--- config.mk ---
export PLATFORM = asap7
export DESIGN_NAME = sin_gen_dds
export DESIGN_NICKNAME = d
export VERILOG_FILES = /design/src/rtl/sin_gen_dds.sv
export SDC_FILE = /design/constraint.sdc
export NUM_CORES = 1
export LEC_CHECK = 0
export BUFFER_PORTS_ARGS = -buffer_cell BUFx4_ASAP7_75t_R
export CAP_MARGIN = 20
export CORE_UTILIZATION = 45
export CORNER = TC
export DETAILED_ROUTE_END_ITERATION = 16
export GPL_ROUTABILITY_DRIVEN = 0
export PLACE_DENSITY_LB_ADDON = 0.3
export SLEW_MARGIN = 10
export SYNTH_ARGS = -nofsm -noshare
export SYNTH_HDL_FRONTEND = slang
export SYNTH_SLANG_ARGS = --single-unit
--- constraint.sdc ---
# times in ps, capacitances in fF
create_clock -name clk -period 1390 [get_ports clk]
set_input_delay 278 -clock clk [delete_from_list [all_inputs] [get_ports clk]]
set_output_delay 278 -clock clk [all_outputs]
set_load 5 [all_outputs]
--- src/rtl/sin_gen_dds.sv ---
// sin_gen_dds: direct-digital-synthesis sine source.
//
// A phase accumulator advanced by a runtime tuning word feeds a three-stage
// pipeline: phase offset add, quarter-wave LUT lookup with quadrant folding,
// then sign restore and amplitude scaling. Every register advances only on
// clk_en, so the block runs at the downstream modulator's sample rate.
//
// Output handshake: out_valid is a valid-only strobe with no ready and no
// backpressure. It is high for exactly one clk after each enabled edge that
// produced a real sample. out is stable from that cycle until the next
// enabled edge, and the consumer must take it while out_valid is high.
module sin_gen_dds #(
  parameter int PHASE_W    = 32,
  parameter int LUT_ADDR_W = 8,
  parameter int DATA_W     = 16,
  parameter int AMP_W      = 16
) (
  input  logic                     clk,
  input  logic                     rst,
  input  logic                     clk_en,
  input  logic [PHASE_W-1:0]       ftw,
  input  logic [PHASE_W-1:0]       phase_off,
  input  logic [AMP_W-1:0]         amp,
  input  logic                     sync,
  output logic signed [DATA_W-1:0] out,
  output logic                     out_valid
);

  localparam int LUT_N  = 2 ** LUT_ADDR_W;
  localparam int PROD_W = DATA_W + AMP_W + 1;
  localparam real PI    = 3.14159265358979323846;

  // Quarter-wave magnitude at the centre of bucket k. The half-bucket offset
  // makes the folded address map exactly onto the mirrored quadrants, so no
  // special case is needed at 0, pi/2, pi or 3pi/2.
  function automatic logic [DATA_W-2:0] lut_val(input int k);
    real full_scale;
    real x;
    full_scale = (2.0 ** (DATA_W - 1)) - 1.0;
    x = full_scale * $sin(PI / 2.0 * ($itor(k) + 0.5) / $itor(LUT_N));
    return (DATA_W-1)'($rtoi(x + 0.5));
  endfunction

  // Constant table, filled at elaboration. Magnitudes only; the sign comes
  // from the quadrant.
  logic [DATA_W-2:0] lut [LUT_N];

  for (genvar k = 0; k < LUT_N; k++) begin : g_lut
    assign lut[k] = lut_val(k);
  end

  // Pipeline state
  logic [PHASE_W-1:0]    acc;
  logic [PHASE_W-1:0]    ph;
  logic [DATA_W-2:0]     lut_q;
  logic                  neg;
  logic [1:0]            fill;

  // Stage-2 decode of the registered phase
  logic [1:0]            quad;
  logic [LUT_ADDR_W-1:0] lut_a;
  logic [LUT_ADDR_W-1:0] lut_addr;
  logic [DATA_W-2:0]     lut_rd;

  // Stage-3 arithmetic
  logic signed [DATA_W-1:0] samp_s;
  logic signed [PROD_W-1:0] prod;
  logic signed [DATA_W-1:0] out_next;

  // Quadrant and fine-address split; odd quadrants read the table backwards.
  always_comb begin
    quad     = ph[PHASE_W-1 -: 2];
    lut_a    = ph[PHASE_W-3 -: LUT_ADDR_W];
    lut_addr = quad[0] ? ~lut_a : lut_a;
    lut_rd   = lut[lut_addr];
  end

  // Phase bits finer than the LUT resolution are dropped (truncating lookup).
  if (PHASE_W > LUT_ADDR_W + 2) begin : g_ph_low
    logic unused_ph_low;
    assign unused_ph_low = ^ph[PHASE_W-3-LUT_ADDR_W:0];
  end

  // Restore the sign, then scale by amp/2^AMP_W. The arithmetic shift floors,
  // and since amp < 2^AMP_W the result always fits DATA_W.
  always_comb begin
    samp_s   = neg ? -$signed({1'b0, lut_q}) : $signed({1'b0, lut_q});
    prod     = PROD_W'(samp_s) * PROD_W'($signed({1'b0, amp}));
    out_next = DATA_W'(prod >>> AMP_W);
  end

  // Phase accumulator: natural mod-2^PHASE_W wrap; sync restarts at zero.
  always_ff @(posedge clk) begin
    if (!rst) begin
      acc <= '0;
    end else if (clk_en) begin
      acc <= sync ? '0 : acc + ftw;
    end
  end

  // Stage 1: offset add on the pre-update accumulator value.
  always_ff @(posedge clk) begin
    if (!rst) begin
      ph <= '0;
    end else if (clk_en) begin
      ph <= acc + phase_off;
    end
  end

  // Stage 2: table read and quadrant sign capture.
  always_ff @(posedge clk) begin
    if (!rst) begin
      lut_q <= '0;
      neg   <= 1'b0;
    end else if (clk_en) begin
      lut_q <= lut_rd;
      neg   <= quad[1];
    end
  end

  // Stage 3: scaled signed sample.
  always_ff @(posedge clk) begin
    if (!rst) begin
      out <= '0;
    end else if (clk_en) begin
      out <= out_next;
    end
  end

  // Fill counter: out_valid only once the pipeline holds a real sample, i.e.
  // from the third enabled edge after reset onwards. sync does not flush, so
  // the counter is left alone on sync.
  always_ff @(posedge clk) begin
    if (!rst) begin
      fill      <= 2'd0;
      out_valid <= 1'b0;
    end else if (clk_en) begin
      fill      <= (fill == 2'd3) ? fill : fill + 2'd1;
      out_valid <= (fill >= 2'd2);
    end else begin
      out_valid <= 1'b0;
    end
  end

endmodule

# Word-level counts from Yosys, hierarchy flattened
# Memories as Yosys holds them, arrays and structs flattened. A register that Yosys moved wholly into a read port is not among the register bits.
# Index checks and enable logic that the tools add are counted.
# classes
muxes	3
n_eq_ne	1
multipliers	1
bitwise_logic	3
n_reduce_logical	3
addsub	4
order_cmp	1
# ops
operator	n
$add 32x32->32	2
$mul 16x17->32	1
$mux 32	1
$mux 16	1
$neg 15->16	1
$not 8->9	1
$mux 8	1
$not 8->8	1
$reduce_and 2->1	2
$add 2x1->2 const B	1
$eq 2x2->1 const B	1
$ge 2x2->1 const B	1
$logic_not 1->1	1
$not 1->1	1
# word_totals
regBits	84
input_bits	84
output_inout_bits	17
wordCells	23
romBits	3840
mem_count	1
# memory_table
memory	words	width	read_ports	rd_clocked_by_memory_dff	write_ports	line	rtl
(no name shown)	256	15	1	1	0	75	lut_rd = lut[lut_addr];

# Longest topological paths before layout
# logic_depth
ltp_word	3
depth_mapped	30
depth_no_buf	28

# Worst setup path before layout
# OpenSTA, ideal clock, no wires.
# synth_path
kind	input-to-reg
startpoint	in amp[12]
endpoint	reg out[14]
arrival_ps	1050.4
stages	23
setup_slack_ps	332.8
setup_time_ps	6.8
path_buffers	2
path_cell_list	BUFx2 -> BUFx2 -> AND2x2 -> FAx1 -> INVx1 -> FAx1 -> INVx1 -> FAx1 -> INVx1 -> FAx1 -> INVx1 -> FAx1 -> INVx1 -> FAx1 -> XOR2x2 -> AND4x1 -> NAND2x1 -> OR4x1 -> OA211x2 -> NOR3x1 -> NOR3x1 -> OR4x1 -> OA211x2
# synth_via
elab_chain_len	1
# synth_lines
item	line	rtl
from (decl)	23	input logic [AMP_W-1:0] amp,
$mul 16x17->32	88	prod = PROD_W'(samp_s) * PROD_W'($signed({1'b0, amp}));
to (signal assigned)	126	out <= out_next;
to (decl)	25	output logic signed [DATA_W-1:0] out,
# No other way between the ends.
# A chain may end at the register's enable or synchronous reset.

# Worst setup path in the final report
# layout_path
startpoint	reg neg
endpoint	reg out[14]
# layout_via
elab_chain_len	2
# layout_lines
item	line	rtl
from (decl)	56	logic neg;
from (signal assigned)	117	neg <= quad[1];
$mux 16	87	samp_s = neg ? -$signed({1'b0, lut_q}) : $signed({1'b0, lut_q});
$mul 16x17->32	88	
# No other way between the ends.

==> impl_metrics.yaml <==
status:
  status: "finished clean"
logic_synthesis:
  async_flop_share_pct: 0
  yosys.cell_types.count: 41
  yosys_warnings: 1
  synth_ff_type: "DFFHQNx1"
  syn-mean-instance-area_um2: 0.107
  ys_seq_area_share_pct: 7.83
  synth_nets: 2940
  syn_area_um2: 287
  ys_seq_elements: 77
  syn_inst: 2671
cells_and_area:
  antenna_cells: 0
  stdcell_count: 2842
  final_nets: 2873
  final_cell_mix: "INVx1, AND2x2, AO21x1"
  final_common_cell: "INVx1"
  fillerInstances: 3308
  drive_gt1_share_pct: 38.2
  area_delta_synth_final_pct: 2.58
clocking:
  numCtsBuffers: 9
  cts_buffer_depth: 2
  ctsHoldBuffers: 0
  clock_sinks: 77
  h-tree-depth: 3
  root_buffer: "BUFx8"
  cts_resized: 0
  path_clk_slew_ps: 21
  clock_latency_ps: 57
  cts_tree: "built"
  cts_setup_buffers: 0
global_route:
  grt_pass1_wl_mm: 11.1
  grt_pass1_vias: 21700
  grt_start_max_net_pins: 75
  grt_usage_pct: 11.4
  grt_overflow: 0
die:
  ioPinCount: 101
  die_x_um: 27.3
  initial_utilization_pct: 45.3
  die_area_um2: 743
  rows: 93
  coreArea_um2: 633
  fp.dieH_um: 27.3
sta:
  fin_crit_sh_pct: 80.1
  clock.fmax_mhz: 898
  hold_viol: 0
  tightest_slew_ps: 238
  setup_violations: 0
  rsz0062_at_grt: "false"
  fin_skew_ps: 4.39
  maxSlewViolCount: 0
  slew_headroom_pct: 25.5
  tns_ps: 0
  fin_crit_ps: 1113
worst_setup_path:
  startpoint_type: "register"
  reg2reg_depth: 25
  endpoint_kind: "register"
  rrSetupSlack_ps: 277
  worst-path-max-fanout: 25
  cp_common_cell: "FAx1"
  timing.rr.end: "out[14]"
  cp.depth: 25
  reg2reg_from: "neg"
  crit_family: "simple AND/OR/NAND/NOR gates"
  worstPathArrival_ps: 1165
  worstPathBufferInverterCount: 3
  crit_required_ps: 1441
  crit_end: "out[14]"
  cpPeakStageDelay_ps: 134
  cp_slowest_cell: "DFFHQNx1"
  crit_start: "neg"
  criticalPathCategory: "register to register"
placed_design:
  dp_hpwl_mm: 5.10
  placed_cells_incl_taps: 2826
  port_buffers: 100
pwr:
  combPwrFrac_pct: 92.1
  powerDensity_nw_per_um2: 7160
  clkPwrFrac_pct: 3.3
  swShare_pct: 50.2
  p_seq_share_pct: 4.6
  p_leak_nw: 243
  p_int_mw: 1.05
  p_switching_mw: 1.06
  vdd_drop_max_v: 0.00697
route:
  wl_mm: 7.12
  final_antenna_net_count: 0
  drt-vias-per-instance: 8.28
  vias: 23500
  drcViolationCount: 0
  firstDrtPassIters: 6
  drt_iter0_markers: 890
  wire_per_inst_um: 2.50
worst_hold_path:
  hp-class: "register to register"
job:
  maxCapViolCount: 0
[cells by family after synthesis]
logic type / Yosys count / share of synthesized area (%)
and+or+nand+nor: 836 / 26.3
adders and majority gates: 232 / 15.3
AOI/OAI and AO/OA: 699 / 27.5
buffers and inverters: 618 / 11.4
xor gates and xnor gates: 209 / 11.7
DFF: 77 / 7.83
[worst min path at each step]
stage / start / endpoint / slack [ps] / cells after the start
finish: fill[1] / fill[0] / 50 / 1
CTS: fill[1] / fill[0] / 51 / 1
global placement: fill[1] / fill[0] / 53 / 1
floorplan: fill[1] / fill[0] / 51 / 1
global route: fill[1] / fill[0] / 53 / 1
detailed placement: fill[1] / fill[0] / 54 / 1
[worst register-to-register path, stage by stage, from the launching register on]
cell      delay, ps
DFFHQNx1        134
OR2x2            58
AND3x1           34
AO21x1           28
OA21x2           27
OA21x2           24
XOR2x2           49
AND2x2           38
FAx1             66
XOR2x2           49
FAx1             40
INVx1            20
FAx1             42
INVx1            20
FAx1             42
INVx1            20
FAx1             93
XOR2x2           54
AND4x1           40
NAND2x1          15
OR4x1            42
OA211x2          43
NOR3x1           21
NOR3x1           33
OR4x1            43
OA211x2          36
[synth_stat cells, types with 77 or more instances]
master	count	share of area (%)
AND2x2	305	9.3
AO21x1	223	6.8
OA21x2	125	4.4
DFFHQNx1	77	7.8
INVx1	430	6.6
FAx1	185	13
OR3x1	84	2.6
OA211x2	112	4.6
NAND2x1	109	3.3
AND3x1	128	3.9
XNOR2x2	143	8.0
BUFx2	184	4.7
NOR2x1	89	2.7
[layout make-up]
cell class	instances	area, um^2	area share [%]
inverters	430	18.8	6.40
flip-flops and latches	77	22.5	7.63
clock buffers	11	2.45	0.832
clock inverters	5	1.05	0.357
repair buffers	110	11.1	3.76
multi-input cells	1976	232	78.7
well taps	233	6.79	2.31
[metal layers]
metal | wire, um | vias to the layer above | GRT usage, %
M1 | - | 8432 | -
M2 | 2510 | 13000 | 27.1
M3 | 3510 | 1907 | 23.3
M4 | 924 | 183 | 2.90
M5 | 174 | 0 | 1.76
M6 | 0 | 0 | 0
M7 | 0 | - | 0
[stage by stage]
step / cell area, um^2 / hold slack [ps] / setup slack, ps / util, % / power [mW]
final: 294 / 50.4 / 277 / 46.5 / 2.11
after global routing: 294 / 53.2 / 228 / 46.5 / 2.20
after CTS: 294 / 51.2 / 275 / 46.5 / 2.11
after detailed placement: 291 / 53.7 / 282 / 45.9 / 2.03
after global placement: 291 / 52.7 / 293 / 45.9 / 2.02
after floorplan: 287 / 51.4 / 333 / - / 1.85
[power groups by stage]
stage | combinational (mW) | clock [mW] | sequential (mW)
after floorplan | 1.76 | 0 | 0.0940
after global placement | 1.92 | 0 | 0.0993
after detailed placement | 1.93 | 0 | 0.0995
after CTS | 1.94 | 0.0700 | 0.0971
after global routing | 2.03 | 0.0720 | 0.0977
final | 1.94 | 0.0695 | 0.0969
[flip-flops by register name, summed over array words and instances, names as in the netlist]
| register | cells |
|---|---|
| acc | 32 |
| out | 16 |
| lut_q | 15 |
| ph | 10 |
| fill | 2 |
| neg | 1 |
| out_valid | 1 |
(Power assumes the default switching activity.)
